### src/rtl/axi_lite_pkg.sv
// -----------------------------------------------------------------------------
// axi_lite_pkg
//   Shared definitions for the AXI4-Lite command master and its helpers:
//   - AXI response encodings
//   - master FSM state encoding
//   - fabric register / SRAM address map used by bring-up and self-test
//   - small response helper
// -----------------------------------------------------------------------------
package axi_lite_pkg;

   // AXI xRESP encodings
   localparam logic [1:0] RESP_OKAY   = 2'b00;
   localparam logic [1:0] RESP_EXOKAY = 2'b01;
   localparam logic [1:0] RESP_SLVERR = 2'b10;
   localparam logic [1:0] RESP_DECERR = 2'b11;

   // Master FSM states
   typedef enum logic [2:0] {
      ST_IDLE    = 3'd0,
      ST_WR_REQ  = 3'd1,
      ST_WR_RESP = 3'd2,
      ST_RD_REQ  = 3'd3,
      ST_RD_DATA = 3'd4,
      ST_RSP     = 3'd5
   } state_t;

   // Timeout counter width; TIMEOUT_CYCLES must fit in it
   localparam int unsigned TMO_W = 16;

   // Fabric address map
   localparam logic [31:0] ADDR_CTRL        = 32'h0000_0000;
   localparam logic [31:0] ADDR_STATUS      = 32'h0000_0004;
   localparam logic [31:0] ADDR_BASE        = 32'h0000_0008;
   localparam logic [31:0] ADDR_DEPTH       = 32'h0000_000C;
   localparam logic [31:0] ADDR_STRIDE      = 32'h0000_0010;
   localparam logic [31:0] ADDR_HINTS       = 32'h0000_0014;
   localparam logic [31:0] ADDR_LANE_CNT    = 32'h0000_0018;
   localparam logic [31:0] ADDR_LANE_MASK   = 32'h0000_001C;
   localparam logic [31:0] ADDR_CYCLES      = 32'h0000_0020;
   localparam logic [31:0] ADDR_UTIL        = 32'h0000_0024;
   localparam logic [31:0] ADDR_SKIP_BASE   = 32'h0000_0028;
   localparam logic [31:0] ADDR_RESULTS     = 32'h0000_0100;
   localparam logic [31:0] ADDR_WEIGHT_SRAM = 32'h0000_1000;
   localparam logic [31:0] ADDR_INPUT_SRAM  = 32'h0000_2000;

   // SLVERR and DECERR both have bit 1 set
   function automatic logic resp_is_err(input logic [1:0] resp);
      return resp[1];
   endfunction

endpackage

### src/rtl/axi_lite_timeout_ctr.sv
// -----------------------------------------------------------------------------
// axi_lite_timeout_ctr
//   Saturating stall counter with a sticky timeout flag.
//   Ports:
//     clk, rst  - clock, synchronous active-high reset
//     clr       - restart counting (state entry or any handshake); wins over inc
//     inc       - count this cycle (master is waiting on the slave)
//     flag      - sticky, set on the edge the count reaches LIMIT
// -----------------------------------------------------------------------------
module axi_lite_timeout_ctr
   import axi_lite_pkg::*;
#(
   parameter int unsigned LIMIT = 1024
)(
   input  logic clk,
   input  logic rst,
   input  logic clr,
   input  logic inc,
   output logic flag
);

   localparam logic [TMO_W:0]   LIMIT_X = (TMO_W+1)'(LIMIT);
   localparam logic [TMO_W-1:0] CNT_MAX = '1;

   logic [TMO_W-1:0] count;
   logic [TMO_W:0]   count_inc;

   // One bit wider so the compare never wraps at saturation
   assign count_inc = {1'b0, count} + {{TMO_W{1'b0}}, 1'b1};

   always_ff @(posedge clk) begin
      if (rst) begin
         count <= '0;
         flag  <= 1'b0;
      end else begin
         if (clr)
            count <= '0;
         else if (inc && (count != CNT_MAX))
            count <= count_inc[TMO_W-1:0];

         if (!clr && inc && (count_inc >= LIMIT_X))
            flag <= 1'b1;
      end
   end

endmodule

### src/rtl/axi_lite_master_v1.sv
// -----------------------------------------------------------------------------
// axi_lite_master_v1
//   Command-driven AXI4-Lite initiator, one outstanding single-beat transaction.
//   Ports:
//     m_axi_aclk, m_axi_areset   - clock, synchronous active-high reset
//     cmd_*                      - valid/ready command in (write flag, addr, wdata)
//     rsp_*                      - valid/ready response out (write echo, resp, rdata)
//     busy                       - FSM not in IDLE
//     timeout_err                - sticky: a wait state stalled TIMEOUT_CYCLES cycles
//     m_axi_aw/w/b/ar/r*         - AXI4-Lite master channels, all outputs registered
// -----------------------------------------------------------------------------
module axi_lite_master_v1
   import axi_lite_pkg::*;
#(
   parameter int unsigned ADDR_WIDTH     = 32,
   parameter int unsigned DATA_WIDTH     = 32,
   parameter int unsigned TIMEOUT_CYCLES = 1024
)(
   input  logic                  m_axi_aclk,
   input  logic                  m_axi_areset,
   // command port
   input  logic                  cmd_valid,
   output logic                  cmd_ready,
   input  logic                  cmd_write,
   input  logic [ADDR_WIDTH-1:0] cmd_addr,
   input  logic [DATA_WIDTH-1:0] cmd_wdata,
   // response port
   output logic                  rsp_valid,
   input  logic                  rsp_ready,
   output logic                  rsp_write,
   output logic [1:0]            rsp_resp,
   output logic [DATA_WIDTH-1:0] rsp_rdata,
   // status
   output logic                  busy,
   output logic                  timeout_err,
   // AXI write address
   output logic [ADDR_WIDTH-1:0] m_axi_awaddr,
   output logic                  m_axi_awvalid,
   input  logic                  m_axi_awready,
   // AXI write data
   output logic [DATA_WIDTH-1:0] m_axi_wdata,
   output logic                  m_axi_wvalid,
   input  logic                  m_axi_wready,
   // AXI write response
   input  logic [1:0]            m_axi_bresp,
   input  logic                  m_axi_bvalid,
   output logic                  m_axi_bready,
   // AXI read address
   output logic [ADDR_WIDTH-1:0] m_axi_araddr,
   output logic                  m_axi_arvalid,
   input  logic                  m_axi_arready,
   // AXI read data
   input  logic [DATA_WIDTH-1:0] m_axi_rdata,
   input  logic [1:0]            m_axi_rresp,
   input  logic                  m_axi_rvalid,
   output logic                  m_axi_rready
);

   state_t state;

   logic cmd_hs, rsp_hs;
   logic aw_hs, w_hs, b_hs, ar_hs, r_hs;
   logic aw_done, w_done;
   logic tmo_clr, tmo_inc;

   assign cmd_ready = (state == ST_IDLE);
   assign busy      = (state != ST_IDLE);

   assign cmd_hs = cmd_valid && cmd_ready;
   assign rsp_hs = rsp_valid && rsp_ready;
   assign aw_hs  = m_axi_awvalid && m_axi_awready;
   assign w_hs   = m_axi_wvalid  && m_axi_wready;
   assign b_hs   = m_axi_bvalid  && m_axi_bready;
   assign ar_hs  = m_axi_arvalid && m_axi_arready;
   assign r_hs   = m_axi_rvalid  && m_axi_rready;

   // In WR_REQ a dropped valid means that channel already handshook,
   // so no separate done flags are needed.
   assign aw_done = !m_axi_awvalid || aw_hs;
   assign w_done  = !m_axi_wvalid  || w_hs;

   // Every state transition coincides with a cmd/rsp/AXI handshake, so
   // clearing on handshakes also covers clearing on state entry.
   assign tmo_clr = cmd_hs || rsp_hs || aw_hs || w_hs || b_hs || ar_hs || r_hs;
   assign tmo_inc = (state == ST_WR_REQ) || (state == ST_WR_RESP) ||
                    (state == ST_RD_REQ) || (state == ST_RD_DATA);

   axi_lite_timeout_ctr #(
      .LIMIT (TIMEOUT_CYCLES)
   ) u_tmo (
      .clk  (m_axi_aclk),
      .rst  (m_axi_areset),
      .clr  (tmo_clr),
      .inc  (tmo_inc),
      .flag (timeout_err)
   );

   always_ff @(posedge m_axi_aclk) begin
      if (m_axi_areset) begin
         state         <= ST_IDLE;
         m_axi_awaddr  <= '0;
         m_axi_awvalid <= 1'b0;
         m_axi_wdata   <= '0;
         m_axi_wvalid  <= 1'b0;
         m_axi_bready  <= 1'b0;
         m_axi_araddr  <= '0;
         m_axi_arvalid <= 1'b0;
         m_axi_rready  <= 1'b0;
         rsp_valid     <= 1'b0;
         rsp_write     <= 1'b0;
         rsp_resp      <= RESP_OKAY;
         rsp_rdata     <= '0;
      end else begin
         case (state)
            ST_IDLE: begin
               if (cmd_hs) begin
                  rsp_write <= cmd_write;
                  if (cmd_write) begin
                     // AW and W rise together: the fabric slave only
                     // commits a write when both valids coincide.
                     m_axi_awaddr  <= cmd_addr;
                     m_axi_wdata   <= cmd_wdata;
                     m_axi_awvalid <= 1'b1;
                     m_axi_wvalid  <= 1'b1;
                     state         <= ST_WR_REQ;
                  end else begin
                     m_axi_araddr  <= cmd_addr;
                     m_axi_arvalid <= 1'b1;
                     state         <= ST_RD_REQ;
                  end
               end
            end

            ST_WR_REQ: begin
               if (aw_hs) m_axi_awvalid <= 1'b0;
               if (w_hs)  m_axi_wvalid  <= 1'b0;
               if (aw_done && w_done) begin
                  m_axi_bready <= 1'b1;
                  state        <= ST_WR_RESP;
               end
            end

            ST_WR_RESP: begin
               if (b_hs) begin
                  rsp_resp     <= m_axi_bresp;
                  rsp_rdata    <= '0;
                  m_axi_bready <= 1'b0;
                  rsp_valid    <= 1'b1;
                  state        <= ST_RSP;
               end
            end

            ST_RD_REQ: begin
               if (ar_hs) begin
                  m_axi_arvalid <= 1'b0;
                  m_axi_rready  <= 1'b1;
                  state         <= ST_RD_DATA;
               end
            end

            ST_RD_DATA: begin
               if (r_hs) begin
                  rsp_resp     <= m_axi_rresp;
                  rsp_rdata    <= m_axi_rdata;
                  m_axi_rready <= 1'b0;
                  rsp_valid    <= 1'b1;
                  state        <= ST_RSP;
               end
            end

            ST_RSP: begin
               if (rsp_hs) begin
                  rsp_valid <= 1'b0;
                  state     <= ST_IDLE;
               end
            end

            default: begin
               state <= ST_IDLE;
            end
         endcase
      end
   end

endmodule

### config.mk
export PLATFORM = asap7
export DESIGN_NAME = axi_lite_master_v1
export DESIGN_NICKNAME = d
export VERILOG_FILES = /design/src/rtl/axi_lite_pkg.sv /design/src/rtl/axi_lite_timeout_ctr.sv /design/src/rtl/axi_lite_master_v1.sv
export SDC_FILE = /design/constraint.sdc
export NUM_CORES = 1
export LEC_CHECK = 0
export BUFFER_PORTS_ARGS = -buffer_cell BUFx4_ASAP7_75t_R
export CORE_MARGIN = 0.75
export CORE_UTILIZATION = 56
export CORNER = BC
export DETAILED_ROUTE_END_ITERATION = 7
export PLACE_DENSITY = 0.87
export SYNTH_ARGS = -nofsm -noshare
export SYNTH_HDL_FRONTEND = slang
export SYNTH_SLANG_ARGS = --single-unit
### constraint.sdc
# times in ps, capacitances in fF
create_clock -name m_axi_aclk -period 634 [get_ports m_axi_aclk]
set_clock_uncertainty 15 [all_clocks]
set_input_delay 63.4 -clock m_axi_aclk [delete_from_list [all_inputs] [get_ports m_axi_aclk]]
set_output_delay 63.4 -clock m_axi_aclk [all_outputs]
set_load 2 [all_outputs]
==> results_dict.tcl, run 1 <==
set metrics [dict create \
    maxCapViolCount 0 \
    synth_nets 910 \
    cp_max_fo 100 \
    wl_per_cell_um 1.956 \
    drt.antenna.violating_nets 0 \
    synth_top_area_share_pct 45.57 \
    die-height_um 14.89 \
    grt_max_degree 101 \
    critPathSlowestCell "NAND2x1" \
    cts_tree "built" \
    yosysWarnings 1 \
    arrival_ps 452 \
    first_global_vias 7305 \
    grt_use_total_pct 11.91 \
    cts-root-buf "BUFx4" \
    ioPinCount 250 \
    avgSynthCellArea_um2 0.1256 \
    cts_buffer_depth 2 \
    cts_sinks 157 \
    wl_m4_um 295 \
    critPathLaunchType "flip-flop" \
    max-vdd-ir-drop_mv 3.241 \
    dp_slack_ps 229.6 \
    power.leakage_uw 0.08546 \
    viasPerCell 7.035 \
    wl_m3_um 978 \
    insertedDiodeCount 0 \
    final_nets 1118 \
    p_total_uw 1397 \
    tns_ps 0 \
    dieArea_um2 221.8 \
    vias 7872 \
    synthFlopType "DFFHQNx1" \
    setup.worst_path.end_class "flip-flop" \
    rsz0062_at_grt "no" \
    outcome "complete, no violations" \
    final-max-slew-violation-count 0 \
    rows 49 \
    yosys_register_bits 157 \
    die_w_um 14.89 \
    ys_seq_area_share_pct 45.57 \
    htree_levels 4 \
    hold_viol 0 \
    fillers 878 \
    yosysMostFrequentCell "INVx1" \
    path_clk_slew_ps 13 \
    powerDensity_nw_per_um2 10790 \
    crit_type "flip-flop to flip-flop" \
    synth_commonest_cells "INVx1 (161), DFFHQNx1 (157), OA211x2 (108)" \
    period_share_pct 64.65 \
    hpwl_um 1524 \
    initial_core_util_pct 56.94 \
    relSlewSlack_pct 18.46 \
    drt-total-wl_um 2189 \
    timing.fmax_mhz 2440 \
    cts_setup_buffers 0 \
    setup_viol 0 \
    multi_input_area_um2 42.88 \
    crit_chain "AND3x2 -> AND2x4 -> NAND2x1 -> OA211x2" \
    hp-class "input port to flip-flop" \
    drt-m2-wl_um 779 \
    ys_types 36 \
    syn_inst 800 \
    grt_pass1_wl_um 3487 \
    grt-ovfl-total 0 \
    area_delta_synth_final_pct 28.76 \
    postLayoutSetupSlackWorst_ps 224.1 \
    cts_resized 0 \
    clk_latency_ps 62 \
    min_period_ps 409.9 \
    required_ps 676 \
    async_reset_ff_share_pct 0 \
    max_stage_delay_ps 109 \
    drt_iter0_drc 269 \
    io_buffers 249 \
    firstDrtPassIters 4 \
    cts_buffers 17 \
    drc 0 \
    regArea_um2 45.78 \
    max_slew.worst_pin.slew_ps 260.9 \
    drive_gt1_share_pct 45.64 \
    synth_largest_area_cell "DFFHQNx1" \
    cts_hold_buffers 0 \
    synth_area_um2 100.5 \
    gp_congestion 0.5820 \
    synthTopCellsByArea "DFFHQNx1 (46%), OA211x2 (13%), AO21x1 (9.3%), INVx1 (7.0%), OA21x2 (4.2%)" \
    core-area_um2 176.5 \
]
[flip-flops by register name (all words and copies together) (netlist names), 2 cells and up]
name	flops
state	3
m_axi_wdata	32
rsp_rdata	32
m_axi_awaddr	32
rsp_resp	2
m_axi_araddr	32
u_tmo.count	16
[cells in the final DEF, fill, tap and decap left out, types with 2 or more instances in the layout]
cell type  netlist  routed
AOI211x1         4       4
OAI21x1          5       5
INVx5            0       6
NOR2x1          35      35
OAI22x1          2       2
INVx1          161     160
AO22x1           2       2
BUFx4            0     250
AND3x1          37      37
XNOR2x2          7       7
AOI21x1          5       5
OR4x1            6       6
AND4x1          10      10
NAND2x1         11      11
AO21x1         107     107
OR3x1            7       7
BUFx10           0      16
OA21x2          41      41
DFFHQNx1       157     157
OR5x1            3       3
BUFx3            4       2
OR2x2            3       3
AND2x2          15      15
INVx3            0       5
OA211x2        108     108
[path summary, 6_finish.rpt]
check | startpoint | endpoint | slack [ps] | cells past startpoint
min | m_axi_areset | rsp_resp[0]$_SDFFE_PP0P_ | 5 | 2
max | state[0]$_SDFFE_PP0P_ | rsp_write$_SDFFE_PP0P_ | 224 | 4
max reg2reg | state[0]$_SDFFE_PP0P_ | rsp_write$_SDFFE_PP0P_ | 224 | 4
min reg2reg | m_axi_arvalid$_SDFFE_PP0P_ | m_axi_arvalid$_SDFFE_PP0P_ | 26 | 1
[per-stage QoR]
stage          hold slack (ps)  instance area (um^2)  std cells  util [%]
2_1_floorplan            24.04                 100.5        800         -
3_3_place_gp             25.36                 124.2       1087     70.36
3_5_place_dp             25.11                 124.2       1087     70.36
4_1_cts                  3.885                 129.4       1119     73.31
5_1_grt                  3.149                 129.4       1119     73.31
6_report                 5.183                 129.4       1119     73.31
[cell type report]
cell class	instances	area share (%)
clock inverter	11	0.7551
timing repair buffer	251	19.78
sequential	157	35.39
inverter	161	5.455
tap	98	2.209
multi-input combinational	420	33.15
clock buffer	21	3.268
[routing by layer]
| metal | global-route usage (%) | up-vias | share of wire (%) |
|---|---|---|---|
| M7 | 0 | - | 0 |
| M6 | 0 | 0 | 0 |
| M5 | 5.263 | 0 | 6.1 |
| M4 | 5.787 | 163 | 13 |
| M3 | 21.73 | 565 | 45 |
| M2 | 26.05 | 4047 | 36 |
| M1 | - | 3097 | - |
[cells by family after synthesis]
group           share of synthesized area, %
flops                                  45.57
compound gates                         29.14
buf+inv                                11.75
xor+xnor                               1.277
simple gates                           12.26
[report_power, final]
part / switching [uW] / internal, uW / total (uW)
logic: 249 / 282 / 532
registers: 30.8 / 482 / 513
clock network: 155 / 197 / 352
total: 435 / 961 / 1400
[critical path, delay by kind of cell (launching register included)]
kind | cells | cell delay, ps
flip-flops | 1 | 62
AO/OA/AOI/OAI | 1 | 66
AND/OR/NAND/NOR | 3 | 176
Note: power is estimated with default switching activity, not from simulation.
==> run 2: changes to the inputs <==
CORE_UTILIZATION = 52   (was 56)
PLACE_DENSITY = 0.81   (was 0.87)
clock period = 400 ps   (was 634 ps; I/O delays follow)
==> results_dict.tcl, run 2 (same netlist as run 1, synthesis figures left out) <==
set metrics [dict create \
    wl_m4_um 289 \
    ioPinCount 250 \
    arrival_ps 319 \
    hp-class "input port to flip-flop" \
    core-area_um2 191.1 \
    critPathLaunchType "flip-flop" \
    clk_latency_ps 63 \
    grt-ovfl-total 0 \
    die-height_um 15.40 \
    gp_congestion 0.5624 \
    rsz0062_at_grt "no" \
    final_nets 1300 \
    die_w_um 15.40 \
    max_slew.worst_pin.slew_ps 205.7 \
    io_buffers 249 \
    dp_slack_ps 117.6 \
    cts_tree "built" \
    htree_levels 4 \
    r2r-start "state[0]$_SDFFE_PP0P_" \
    powerDensity_nw_per_um2 16130 \
    rows 51 \
    hold_viol 0 \
    first_global_vias 8349 \
    drt-m2-wl_um 888 \
    min_period_ps 281.0 \
    dp.cells 1094 \
    critPathSlowestCell "DFFHQNx1" \
    reg2reg_depth 5 \
    fillers 839 \
    min_path_cells 4 \
    cts_sinks 157 \
    power.leakage_uw 0.09477 \
    vias 8908 \
    path_clk_slew_ps 15 \
    drt_iter0_drc 311 \
    hpwl_um 1556 \
    grt_pass1_wl_um 3944 \
    final-max-slew-violation-count 0 \
    drc 0 \
    outcome "complete, no violations" \
    max_stage_delay_ps 63 \
    layout_commonest_cell "BUFx4" \
    grt_use_total_pct 12.52 \
    cts-root-buf "BUFx4" \
    viasPerCell 6.826 \
    setup.worst_path.end_class "flip-flop" \
    cts_buffer_depth 2 \
    period_share_pct 70.25 \
    cts_resized 0 \
    initial_core_util_pct 52.58 \
    wl_m3_um 1197 \
    drt-total-wl_um 2481 \
    rrSetupSlack_ps 119 \
    crit_type "flip-flop to flip-flop" \
    area_delta_synth_final_pct 44.87 \
    max-vdd-ir-drop_mv 6.447 \
    required_ps 438 \
    crit_chain "AND3x2 -> AND2x4 -> BUFx3 -> AO21x1 -> OA211x2" \
    hold_start "m_axi_rdata[2]" \
    cts_buffers 17 \
    r2r_end "m_axi_wdata[11]$_SDFFE_PP0P_" \
    relSlewSlack_pct 35.73 \
    maxCapViolCount 0 \
    insertedDiodeCount 0 \
    final_cell_mix "BUFx4 (250), BUFx2 (179), INVx1 (160)" \
    cts_setup_buffers 0 \
    hold_end "rsp_rdata[2]$_SDFFE_PP0P_" \
    tns_ps 0 \
    postLayoutSetupSlackWorst_ps 119.0 \
    wl_per_cell_um 1.901 \
    firstDrtPassIters 4 \
    instances_no_fill 1305 \
    cp_max_fo 66 \
    grt_max_degree 80 \
    drive_gt1_share_pct 53.87 \
    drt.antenna.violating_nets 0 \
    cts_hold_buffers 168 \
    dieArea_um2 237.2 \
    setup_viol 0 \
    timing.fmax_mhz 3559 \
]
==> run 2: worst max-delay path, delay by kind of cell (launching register included) <==
kind | cells | cell delay (ps)
DFF | 1 | 63
and+or+nand+nor | 2 | 61
buffers and inverters | 1 | 58
AOI/OAI and AO/OA | 2 | 46
==> run 2: routing by layer <==
layer,vias up,track usage (%),part of all wire [%]
M1,3461,-,-
M5,0,3.819,4.3
M6,0,0,0
M3,644,24.72,48
M7,-,0,0
M4,160,5.269,12
M2,4643,27.43,36
==> run 2: how the worst max path moves through the flow <==
stage,start,to,slack [ps],cells past startpoint
6_report,state[0]$_SDFFE_PP0P_,m_axi_wdata[11]$_SDFFE_PP0P_,119,5
4_1_cts,state[0]$_SDFFE_PP0P_,rsp_write$_SDFFE_PP0P_,123,4
2_1_floorplan,u_tmo.count[4]$_SDFFE_PP0P_,u_tmo.count[1]$_SDFFE_PP0P_,171,7
3_5_place_dp,state[0]$_SDFFE_PP0P_,rsp_write$_SDFFE_PP0P_,118,4
3_3_place_gp,state[0]$_SDFFE_PP0P_,rsp_write$_SDFFE_PP0P_,120,4
5_1_grt,state[0]$_SDFFE_PP0P_,rsp_write$_SDFFE_PP0P_,106,4
==> run 2: area by class of cell <==
cell class / instances / area [um^2] / share of cell area [%]
Timing Repair Buffer: 433 / 39.02 / 26.81
Inverter: 161 / 7.057 / 4.848
Multi-Input combinational cell: 420 / 42.88 / 29.46
Sequential cell: 157 / 45.78 / 31.45
Clock inverter: 12 / 3.164 / 2.174
Tap cell: 102 / 2.974 / 2.043
Clock buffer: 20 / 4.680 / 3.215
==> run 2: per-stage QoR <==
step / total power, uW / hold WS [ps] / utilization, % / area [um^2]
after floorplan: 1460 / 24.04 / - / 100.5
after global placement: 1662 / 25.48 / 65.23 / 124.7
after detailed placement: 1667 / 25.16 / 65.23 / 124.7
after CTS: 2342 / 0.07905 / 75.75 / 144.8
after global routing: 2408 / 0.002054 / 76.17 / 145.6
final: 2348 / 1.194 / 76.17 / 145.6
==> run 2: report_power, final <==
| group | total, uW | switching (uW) | leakage, uW | internal [uW] |
|---|---|---|---|---|
| clock | 653 | 287 | 0.00583 | 365 |
| sequential | 812 | 49.2 | 0.0257 | 763 |
| combinational | 884 | 412 | 0.0633 | 471 |
| total | 2350 | 748 | 0.0948 | 1600 |
==> run 3: changes to the inputs <==
ABC_AREA = 1   (was default)
CORE_UTILIZATION = 48   (was 52)
PLACE_DENSITY = 0.79   (was 0.81)
clock period = 240 ps   (was 400 ps; I/O delays follow)
==> results_dict.tcl, run 3 <==
set metrics [dict create \
    hp-class "input port to flip-flop" \
    initial_core_util_pct 49.14 \
    cts-root-buf "BUFx4" \
    wl_per_cell_um 2.012 \
    cts_buffers 17 \
    multi_input_area_um2 44.98 \
    insertedDiodeCount 0 \
    cts_buffer_depth 2 \
    gp_congestion 0.5896 \
    drt_iter0_drc 214 \
    final_nets 1575 \
    timing.fmax_mhz 4067 \
    drt.antenna.violating_nets 0 \
    viasPerCell 6.390 \
    switchingPower_uw 1775 \
    cts_resized 0 \
    postLayoutSetupSlackWorst_ps -5.868 \
    hpwl_um 1650 \
    ys_types 30 \
    clk_latency_ps 65 \
    vias 10120 \
    setup_viol 13 \
    die-height_um 16.11 \
    io_buffers 249 \
    ioPinCount 250 \
    required_ps 285 \
    powerDensity_nw_per_um2 30310 \
    final_area_um2 166.0 \
    violations "negative setup slack" \
    seqPwrFrac_pct 32.8 \
    relSlewSlack_pct 68.80 \
    dp_slack_ps 12.51 \
    period_share_pct 102.4 \
    avgSynthCellArea_um2 0.1235 \
    max-vdd-ir-drop_mv 9.522 \
    drt-total-wl_um 3187 \
    min_period_ps 245.9 \
    synth_nets 940 \
    ys_seq_area_share_pct 44.65 \
    cts_setup_buffers 0 \
    rsz0062_at_grt "no" \
    critPathLaunchType "flip-flop" \
    regArea_um2 45.78 \
    syn_inst 830 \
    cts_hold_buffers 240 \
    area_delta_synth_final_pct 61.89 \
    grt_pass1_wl_um 4330 \
    synthFlopType "DFFHQNx1" \
    drive_gt1_share_pct 62.79 \
    final-max-slew-violation-count 0 \
    internal-power_uw 3256 \
    cp_max_fo 45 \
    synth_largest_area_cell "DFFHQNx1" \
    synthTopCellsByArea "DFFHQNx1 (45%), OA21x2 (20%), INVx1 (7.2%), NAND2x1 (5.2%), AO21x1 (4.4%)" \
    setup.worst_path.end_class "flip-flop" \
    die_w_um 16.11 \
    post_dp_cell_area_um2 130.1 \
    firstDrtPassIters 4 \
    core-area_um2 208.6 \
    async_reset_ff_share_pct 0 \
    max_slew.worst_pin.slew_ps 99.83 \
    hold_viol 0 \
    fillers 781 \
    outcome "finished, violations left" \
    maxCapViolCount 0 \
    layout_commonest_cell "BUFx2" \
    dieArea_um2 259.7 \
    grt_max_degree 46 \
    yosysWarnings 1 \
    drc 0 \
    grt-ovfl-total 0 \
    crit_type "flip-flop to flip-flop" \
    yosys_register_bits 157 \
    yosysMostFrequentCell "OA21x2" \
    cts_sinks 157 \
    p_total_uw 5031 \
    rows 53 \
    synth_commonest_cells "OA21x2 (200), INVx1 (168), DFFHQNx1 (157)" \
    synth_top_area_share_pct 44.65 \
    htree_levels 4 \
    final_cell_mix "BUFx2 (387), BUFx4 (250), OA21x2 (200)" \
    arrival_ps 291 \
    first_global_vias 9014 \
    cts_tree "built" \
    synth_area_um2 102.5 \
    path_clk_slew_ps 15 \
    grt_use_total_pct 12.80 \
    power.leakage_uw 0.1091 \
    swShare_pct 35.28 \
    combPwrFrac_pct 47.5 \
    postLayoutCoreUtil_pct 79.55 \
    clkPwrFrac_pct 19.7 \
]
-- run 3: cell types whose count changed in the layout (fill, tap and decap cells not counted), moves of 8 or more --
cell and change:
AND4x1 -9, BUFx2 +208, AOI21x1 +10, BUFx6f +8, OA211x2 -104, OA21x2 +159
AO21x1 -56, NAND2x1 +50, BUFx3 +18
-- run 3: worst paths after layout --
| path | from | endpoint | slack (ps) | depth (start not counted) |
|---|---|---|---|---|
| max reg2reg | state[0]$_SDFFE_PP0P_ | m_axi_awaddr[23]$_SDFFE_PP0P_ | -6 | 7 |
| min reg2reg | rsp_rdata[17]$_SDFFE_PP0P_ | rsp_rdata[17]$_SDFFE_PP0P_ | 31 | 2 |
| max | state[0]$_SDFFE_PP0P_ | m_axi_awaddr[23]$_SDFFE_PP0P_ | -6 | 7 |
| min | cmd_wdata[25] | m_axi_wdata[25]$_SDFFE_PP0P_ | 2 | 5 |
-- run 3: critical path: stages (launching register included) --
cell and delay, ps:
DFFHQNx1 53, NAND2x2 14, NOR2x2 15, AND3x1 30, INVx1 14, BUFx6f 21, OA21x2 34, BUFx2 14
-- run 3: power groups by stage --
| stage | logic (uW) | clock network (uW) | registers (uW) |
|---|---|---|---|
| 3_3_place_gp | 2100 | 0 | 1670 |
| 6_report | 2390 | 994 | 1650 |
| 2_1_floorplan | 1490 | 0 | 1660 |
| 3_5_place_dp | 2120 | 0 | 1670 |
| 5_1_grt | 2470 | 1030 | 1660 |
| 4_1_cts | 2280 | 992 | 1640 |
-- run 3: metal layers --
layer	vias to the layer above	routed length (um)	track usage [%]
M1	3907	-	-
M6	0	0	0
M2	5288	971	24.93
M3	734	1705	27.16
M4	193	343	5.254
M5	0	166	4.948
M7	-	0	0
-- run 3: area by class of cell --
type / count / share of cell area, %
well taps: 106 / 1.862
clock inverters: 14 / 2.433
multi-input cells: 451 / 27.10
clock buffers: 18 / 2.170
repair buffers: 667 / 34.29
flip-flops and latches: 157 / 27.58
inverters: 171 / 4.559
-- run 3: stage by stage --
step                      instances  hold WS [ps]  TNS [ps]
after detailed placement       1165         22.54         0
after CTS                      1437        -27.93         0
after floorplan                 830         14.57         0
after global placement         1165         22.01         0
final                          1584         2.099    -42.60
after global routing           1584       -0.7184         0
-- run 3: kinds of logic after synthesis --
group | count (synthesis) | synth area share, %
flops | 157 | 44.65
simple gates | 159 | 14.29
compound gates | 287 | 28.80
buf+inv | 222 | 11.48
xor+xnor | 5 | 0.7821
